## config.mk

```make
export PLATFORM = asap7
export DESIGN_NAME = grf_trace_sink_flat
export DESIGN_NICKNAME = d
export VERILOG_FILES = /design/src/rtl/grf_trace_sink_if.sv /design/src/rtl/grf_trace_sink.sv /design/src/flat_wrapper.sv
export SDC_FILE = /design/constraint.sdc
export NUM_CORES = 2
export LEC_CHECK = 0
export BUFFER_PORTS_ARGS = -buffer_cell BUFx4_ASAP7_75t_R
export CAP_MARGIN = 20
export CORE_ASPECT_RATIO = 1.5
export CORE_MARGIN = 3
export CORE_UTILIZATION = 35
export CORNER = WC
export DETAILED_ROUTE_END_ITERATION = 8
export HOLD_SLACK_MARGIN = 12.0
export PLACE_DENSITY = 0.56
export SKIP_CTS_REPAIR_TIMING = 1
export SLEW_MARGIN = 20
export SYNTH_ARGS = -nofsm -noshare
export SYNTH_HDL_FRONTEND = slang
export SYNTH_SLANG_ARGS = --single-unit
```

## constraint.sdc

```tcl
# times in ps, capacitances in fF
create_clock -name clk -period 470 [get_ports clk]
set_input_delay 47 -clock clk [delete_from_list [all_inputs] [get_ports clk]]
set_output_delay 47 -clock clk [all_outputs]
set_load 3 [all_outputs]
```

## src/rtl/grf_trace_sink_if.sv

```systemverilog
// Write-back trace bundle plus the record output stream of grf_trace_sink.
// The sink side consumes the trace and presents records; the master side is the core/host.
interface grf_trace_sink_if;
  logic        w_grf_we;
  logic [4:0]  w_grf_addr;
  logic [31:0] w_grf_wdata;
  logic [31:0] w_inst_addr;

  // Record stream: a record transfers on a rising edge where out_valid && out_ready.
  // out_valid is never withdrawn and the head fields never change until that transfer;
  // out_ready may toggle freely and is never required before out_valid.
  logic        out_valid;
  logic        out_ready;
  logic [31:0] out_pc;
  logic [4:0]  out_addr;
  logic [31:0] out_data;

  modport master (
    output w_grf_we, w_grf_addr, w_grf_wdata, w_inst_addr, out_ready,
    input  out_valid, out_pc, out_addr, out_data
  );

  modport slave (
    input  w_grf_we, w_grf_addr, w_grf_wdata, w_inst_addr, out_ready,
    output out_valid, out_pc, out_addr, out_data
  );
endinterface

```

## src/rtl/grf_trace_sink.sv

```systemverilog
// Write-back trace sink: record FIFO toward the host, shadow register file for
// debug reads, and committed-write / dropped-record counters. Never stalls the core.
module grf_trace_sink #(
  parameter int DEPTH       = 4,
  parameter bit FILTER_ZERO = 1'b1
) (
  input  logic                    clk,
  input  logic                    reset,
  grf_trace_sink_if.slave         trace,
  input  logic [4:0]              shadow_raddr,
  output logic [31:0]             shadow_rdata,
  output logic [31:0]             wr_count,
  output logic [15:0]             drop_count,
  output logic                    overflow
);

  localparam int AW = $clog2(DEPTH);

  logic [AW:0]   r_rd_ptr;
  logic [AW:0]   r_wr_ptr;
  logic [31:0]   r_mem_pc   [DEPTH];
  logic [4:0]    r_mem_addr [DEPTH];
  logic [31:0]   r_mem_data [DEPTH];
  logic [31:0]   r_shadow   [32];
  logic [31:0]   r_wr_count;
  logic [15:0]   r_drop_count;
  logic          r_overflow;

  logic          w_empty;
  logic          w_full;
  logic          w_cap;
  logic          w_pop;
  logic          w_push;
  logic          w_drop;
  logic [AW-1:0] w_rd_idx;
  logic [AW-1:0] w_wr_idx;

  assign w_rd_idx = r_rd_ptr[AW-1:0];
  assign w_wr_idx = r_wr_ptr[AW-1:0];
  assign w_empty  = (r_rd_ptr == r_wr_ptr);
  assign w_full   = (r_rd_ptr[AW] != r_wr_ptr[AW]) && (w_rd_idx == w_wr_idx);

  assign w_cap  = trace.w_grf_we && !(FILTER_ZERO && (trace.w_grf_addr == 5'd0));
  assign w_pop  = !w_empty && trace.out_ready;
  // A pop in the same cycle frees the slot, so a full FIFO can still accept.
  assign w_push = w_cap && (!w_full || w_pop);
  assign w_drop = w_cap && w_full && !w_pop;

  assign trace.out_valid = !w_empty;
  assign trace.out_pc    = w_empty ? 32'd0 : r_mem_pc[w_rd_idx];
  assign trace.out_addr  = w_empty ? 5'd0  : r_mem_addr[w_rd_idx];
  assign trace.out_data  = w_empty ? 32'd0 : r_mem_data[w_rd_idx];

  assign shadow_rdata = (shadow_raddr == 5'd0) ? 32'd0 : r_shadow[shadow_raddr];
  assign wr_count     = r_wr_count;
  assign drop_count   = r_drop_count;
  assign overflow     = r_overflow;

  always_ff @(posedge clk) begin
    if (!reset) begin
      r_rd_ptr <= '0;
      r_wr_ptr <= '0;
    end else begin
      if (w_push) r_wr_ptr <= r_wr_ptr + (AW+1)'(1);
      if (w_pop)  r_rd_ptr <= r_rd_ptr + (AW+1)'(1);
    end
  end

  // Storage needs no reset: entries are only visible between the pointers.
  always_ff @(posedge clk) begin
    if (reset && w_push) begin
      r_mem_pc[w_wr_idx]   <= trace.w_inst_addr;
      r_mem_addr[w_wr_idx] <= trace.w_grf_addr;
      r_mem_data[w_wr_idx] <= trace.w_grf_wdata;
    end
  end

  always_ff @(posedge clk) begin
    if (!reset) begin
      for (int i = 0; i < 32; i++) r_shadow[i] <= '0;
    end else if (w_cap && (trace.w_grf_addr != 5'd0)) begin
      r_shadow[trace.w_grf_addr] <= trace.w_grf_wdata;
    end
  end

  always_ff @(posedge clk) begin
    if (!reset) begin
      r_wr_count   <= '0;
      r_drop_count <= '0;
      r_overflow   <= 1'b0;
    end else begin
      if (w_cap) r_wr_count <= r_wr_count + 32'd1;
      if (w_drop) begin
        r_overflow <= 1'b1;
        if (r_drop_count != 16'hFFFF) r_drop_count <= r_drop_count + 16'd1;
      end
    end
  end

endmodule

```

## src/flat_wrapper.sv

```systemverilog
// flat-port wrapper written by rule: the top's interface ports become plain ports
module grf_trace_sink_flat 
#(
  parameter int DEPTH       = 4,
  parameter bit FILTER_ZERO = 1'b1
)
  (clk, reset, shadow_raddr, shadow_rdata, wr_count, drop_count, overflow, trace_w_grf_we, trace_w_grf_addr, trace_w_grf_wdata, trace_w_inst_addr, trace_out_ready, trace_out_valid, trace_out_pc, trace_out_addr, trace_out_data);
  grf_trace_sink_if trace_i ();
  input  logic clk;
  input  logic reset;
  input  logic [4:0] shadow_raddr;
  output logic [31:0] shadow_rdata;
  output logic [31:0] wr_count;
  output logic [15:0] drop_count;
  output logic overflow;
  input wire logic [$bits(trace_i.w_grf_we)-1:0] trace_w_grf_we;
  input wire logic [$bits(trace_i.w_grf_addr)-1:0] trace_w_grf_addr;
  input wire logic [$bits(trace_i.w_grf_wdata)-1:0] trace_w_grf_wdata;
  input wire logic [$bits(trace_i.w_inst_addr)-1:0] trace_w_inst_addr;
  input wire logic [$bits(trace_i.out_ready)-1:0] trace_out_ready;
  output wire logic [$bits(trace_i.out_valid)-1:0] trace_out_valid;
  output wire logic [$bits(trace_i.out_pc)-1:0] trace_out_pc;
  output wire logic [$bits(trace_i.out_addr)-1:0] trace_out_addr;
  output wire logic [$bits(trace_i.out_data)-1:0] trace_out_data;
  assign trace_i.w_grf_we = trace_w_grf_we;
  assign trace_i.w_grf_addr = trace_w_grf_addr;
  assign trace_i.w_grf_wdata = trace_w_grf_wdata;
  assign trace_i.w_inst_addr = trace_w_inst_addr;
  assign trace_i.out_ready = trace_out_ready;
  assign trace_out_valid = trace_i.out_valid;
  assign trace_out_pc = trace_i.out_pc;
  assign trace_out_addr = trace_i.out_addr;
  assign trace_out_data = trace_i.out_data;
  grf_trace_sink #(.DEPTH(DEPTH), .FILTER_ZERO(FILTER_ZERO)) u_core (.clk(clk), .reset(reset), .trace(trace_i), .shadow_raddr(shadow_raddr), .shadow_rdata(shadow_rdata), .wr_count(wr_count), .drop_count(drop_count), .overflow(overflow));
endmodule
```

# Yosys cells after proc, flatten, opt, wreduce, memory -nomap -nowiden
# Memories as Yosys holds them, arrays and structs flattened. A register that Yosys moved wholly into a read port is not among the register bits.
# Index checks and enable logic that the tools add are counted.
[word_totals]
register_bits = 55
mem_count = 4
output_inout_bits = 151
inputBits = 78
mem_bits_ro = 0
mem_bits_rw = 1300
latchBits = 0
[mem_list]
columns = ["name", "depth", "width", "read_ports", "rd_clocked_by_memory_dff", "wr", "line_no", "rtl"]
rows = [
  ["u_core.r_shadow", 32, 32, 1, 0, 32, "grf_trace_sink.sv:24", "logic [31:0] r_shadow [32];"],
  ["u_core.r_mem_data", 4, 32, 1, 1, 1, "grf_trace_sink.sv:23", "logic [31:0] r_mem_data [DEPTH];"],
  ["u_core.r_mem_pc", 4, 32, 1, 1, 1, "grf_trace_sink.sv:21", "logic [31:0] r_mem_pc [DEPTH];"],
  ["u_core.r_mem_addr", 4, 5, 1, 1, 1, "grf_trace_sink.sv:22", "logic [4:0] r_mem_addr [DEPTH];"],
]
[classes]
div = 0
reduce_logical = 18
shifts = 0
bitwise_logic = 0
eq_ne = 4
addsub = 4
n_mux = 19
magnitude_cmp = 0
mul = 0
[op_table]
columns = ["cell", "count"]
rows = [
  ["2-to-1 mux 32 bit", 4],
  ["adder 32 x 1 -> 32 bit (second input constant)", 1],
  ["OR reduction 32 bit", 1],
  ["adder 16 x 1 -> 16 bit (second input constant)", 1],
  ["!= test 16 bit (second input constant)", 1],
  ["2-to-1 mux 2 bit", 6],
  ["zero test 5 bit", 2],
  ["2-to-1 mux 5 bit", 2],
  ["logical AND 1 bit", 8],
  ["2-to-1 mux 1 bit", 7],
  ["adder 3 x 1 -> 3 bit (second input constant)", 2],
  ["nonzero test 5 bit", 1],
  ["zero test 1 bit", 4],
  ["== test 3 bit", 1],
  ["== test 2 bit", 1],
  ["AND reduction 2 bit", 1],
  ["logical OR 1 bit", 1],
  ["!= test 1 bit", 1],
]

# Depth between registers and ports, before layout
[logic_depth]
depth_word = 9
mapped_depth = 8

# Worst setup path after synthesis
# No wires, ideal clock.
[synth_timing]
path_kind = "register -> register"
startpoint = "register u_core.r_drop_count[0], in the netlist u_core.drop_count[0]"
endpoint = "register u_core.r_drop_count[10], in the netlist u_core.drop_count[10]"
n_path_buf = 2
required_time_ps = 442.7
path_slack_ps = 14.9
setup_time_ps = 27.3
path_stages_with_launch = 8
period_less_slack_ps = 455.1
arrival_ps = 427.8
path_cell_list = "DFFHQNx1 OR3x1 OR4x1 OR5x1 BUFx3 OAI21x1 OA211x2 BUFx3"
[synth_between]
elab_chain_cells = 2
[synth_rtl]
columns = ["element", "line_no", "rtl"]
rows = [
  ["start, declared", "grf_trace_sink.sv:26", "logic [15:0] r_drop_count;"],
  ["start signal, assigned", "grf_trace_sink.sv:95", "if (r_drop_count != 16'hFFFF) r_drop_count <= r_drop_count + 16'd1;"],
  ["parallel branches: the longest is 2 deep, another holds adder 16 x 1 -> 16 bit", "-", ""],
]
# Parallel ways; which one is timed is not known.
# A chain may end at the register's enable or synchronous reset.

==> metrics.yaml <==
status:
  status: "finished, violations left"
  violations: "setup timing"
floorplan:
  design.die.area_um2: 3340
  die_h_um: 69.3
  die_w_um: 48.2
  core_area_um2: 2650
  core.rowCount: 233
  io_pins: 229
  start_util: 0.353
critical_path:
  worst_r2r_endpoint: "u_core.r_mem_data[2][13]"
  cp.arrival_ps: 526
  worstSetupPathDepth: 5
  cp_slowest_stage_delay_ps: 130
  slowest_stage: "DFFHQNx3"
  ff2ff_setup_slack_ps: -28
  cp_cell_sequence: "BUFx12f, BUFx6f, OA211x2, OA21x2, BUFx4"
  rr_startpoint: "u_core.r_rd_ptr[2]"
  worst-path-buf-inv: 3
  cp_data_required_time_ps: 423
  worst_setup_path_end_kind: "output port"
  path_class: "reg -> out"
  worst-path-max-fanout: 18
  reg2reg_depth: 8
  start_kind: "flip-flop"
  crit_family: "buffers and inverters"
cells_and_area:
  nets: 8186
  filler_cell_count: 12613
  fin_cells: 8744
  ff_latch_area_um2: 386
  layout-drive-gt1-share: 0.255
  final_util: 0.392
  n_antenna_cell: 0
  finish.instance_area_um2: 1040
  multi_input_area_um2: 440
  syn2layout_area_growth_pct: 11.2
clocking:
  cts.sinks: 1325
  h-tree-depth: 3
  cts_tree: "built"
  path_clk_slew_ps: 23
  cts-buffers-inserted: 71
  cts_buffer_depth: 3
  cts_root_buffer: "BUFx16f"
  insertion_delay_ps: 137
global_routing:
  grt_usage: 0.0908
  grt_pass1_vias: 60135
  gr-total-overflow: 0
  grt_pass1_wl_um: 37800
  grt_max_degree: 111
detailed_routing:
  drt_first_pass_iters: 5
  routedWlPerCell_um: 3.07
  first_iter_violations: 2046
  wl_um: 26900
  viasPerCell: 7.97
  dr_total_vias: 69709
  drc: 0
  ant_nets: 0
logic_synthesis:
  syn_area_um2: 934
  synth.most_common_cell: "DFFHQNx1"
  synthCells: 7837
  synth_top_cell_by_area: "DFFHQNx1"
  synth_seq_area_share: 0.414
  synth_area_per_cell_um2: 0.119
  ys_warn_count: 1
  synthTopCellsByArea: "DFFHQNx1, AO21x1, AND3x1"
  synth_top_area_frac: 0.414
  ys_ff_latch: 1325
  async_flop_share: 0
  ys_types: 34
  yosys_most_used_dff: "DFFHQNx1"
  synthTopCellsByCount: "DFFHQNx1, AO21x1, INVx1"
  synth_fp_nets: 7915
placement:
  placed_area_um2: 972
  dpl_worst_slack_ps: -56.5
  hpwlAfterDp_um: 18200
  placed_cells: 8408
  gp_congestion: 0.585
  port_buffers: 228
timing:
  hold_violations: 0
  finalWorstSetupSlack_ps: -103
  setup_viol: 255
  whs_ps: 26.2
  clock_skew_ps: 10.9
  fin_crit_ps: 573
  period_share: 1.22
  relSlewSlack: 0.199
  report.final.slew_viol_count: 0
  worst_pin_slew_ps: 256
  rsz0062_at_grt: "true"
  fin_setup_tns_ps: -8990
  max_freq_ghz: 1.74
pwr:
  p_leak_nw: 14200
  power_density_nw_per_um2: 6580
  ir_worst_vdd_v: 0.00337
  total_power_mw: 6.84
run:
  drv_cap: 0
min_path:
  worstHoldStart: "trace_w_grf_wdata[2]"
  hp-class: "in -> reg"
  min_delay_path_depth: 3
  whs_endpoint: "u_core.r_mem_data[3][2]"
==> state kept, by name, indices dropped and copies added (netlist names), named ones only <==
signal             count
u_core.r_rd_ptr        3
u_core.drop_count     16
u_core.wr_count       32
u_core.r_wr_ptr        3
u_core.r_shadow      992
u_core.overflow        1
u_core.r_mem_pc      128
u_core.r_mem_data    128
u_core.r_mem_addr     20
==> area by class of cell <==
type | count | share of cell area
well taps | 583 | 0.0164
clock inverters | 8 | 0.00102
inverters | 1199 | 0.0507
multi-input cells | 4571 | 0.423
clock buffers | 118 | 0.0377
repair buffers | 940 | 0.0992
flip-flops and latches | 1325 | 0.372
==> per-layer routing <==
layer,GRT usage,vias to the layer above,routed length (um)
M7,0,-,3
M6,0,2,0
M5,0.0146,2,602
M4,0.0221,370,2390
M3,0.209,3799,14500
M2,0.189,39121,9390
M1,-,26415,-
==> power breakdown <==
group	leakage, nW	total (mW)	internal (mW)	switching (mW)
Clock	877	2.41	1.46	0.943
Sequential	3500	3.15	3.00	0.151
Combinational	9770	1.29	0.696	0.580
==> cell families after synthesis <==
logic type | count (synthesis) | share of synthesized area
simple gates | 2196 | 0.208
flops | 1325 | 0.414
buf+inv | 1941 | 0.117
compound gates | 2353 | 0.258
xor+xnor | 22 | 0.00382
==> placed cells by master (no fill, tap or decap), types with 4 or more instances in the layout <==
master / n
INVx3: 6
BUFx6f: 271
BUFx16f: 6
BUFx10: 12
AND5x2: 5
AND4x1: 7
BUFx12f: 32
OA211x2: 466
OR4x1: 21
AO21x1: 1211
NAND2x1: 502
INVx1: 1193
XNOR2x2: 16
AND2x2: 112
BUFx4: 140
AOI21x1: 4
AO21x2: 230
BUFx4f: 27
BUFx24: 77
AO32x1: 32
OR2x2: 52
AOI211x1: 96
OA21x2: 106
DFFHQNx1: 1323
BUFx2: 379
NOR2x2: 11
OR3x1: 25
AO221x1: 29
OAI21x1: 175
AND3x1: 1059
NOR2x1: 375
BUFx3: 80
OR5x1: 13
NOR3x1: 7
BUFx5: 32
==> worst max path at each step <==
stage	from	endpoint	slack, ps
after floorplan	u_core.drop_count[0]	u_core.drop_count[10]	15
after global placement	shadow_raddr[1]	shadow_rdata[10]	-59
after detailed placement	shadow_raddr[1]	shadow_rdata[4]	-57
after CTS	u_core.r_rd_ptr[2]	trace_out_data[29]	-136
after global routing	u_core.r_wr_ptr[2]	trace_out_data[4]	-124
final	flip-flop	trace_out_addr[4]	-103
==> worst reg2reg max path: cells and delay by family, from the launching register on <==
family                 cells  stage delay (ps)
AO/OA/AOI/OAI              1               25
AND/OR/NAND/NOR            3              175
buffers and inverters      3              140
flip-flops                 1               83
XOR/XNOR                   1               51
Power figures use the tool's default switching activity.
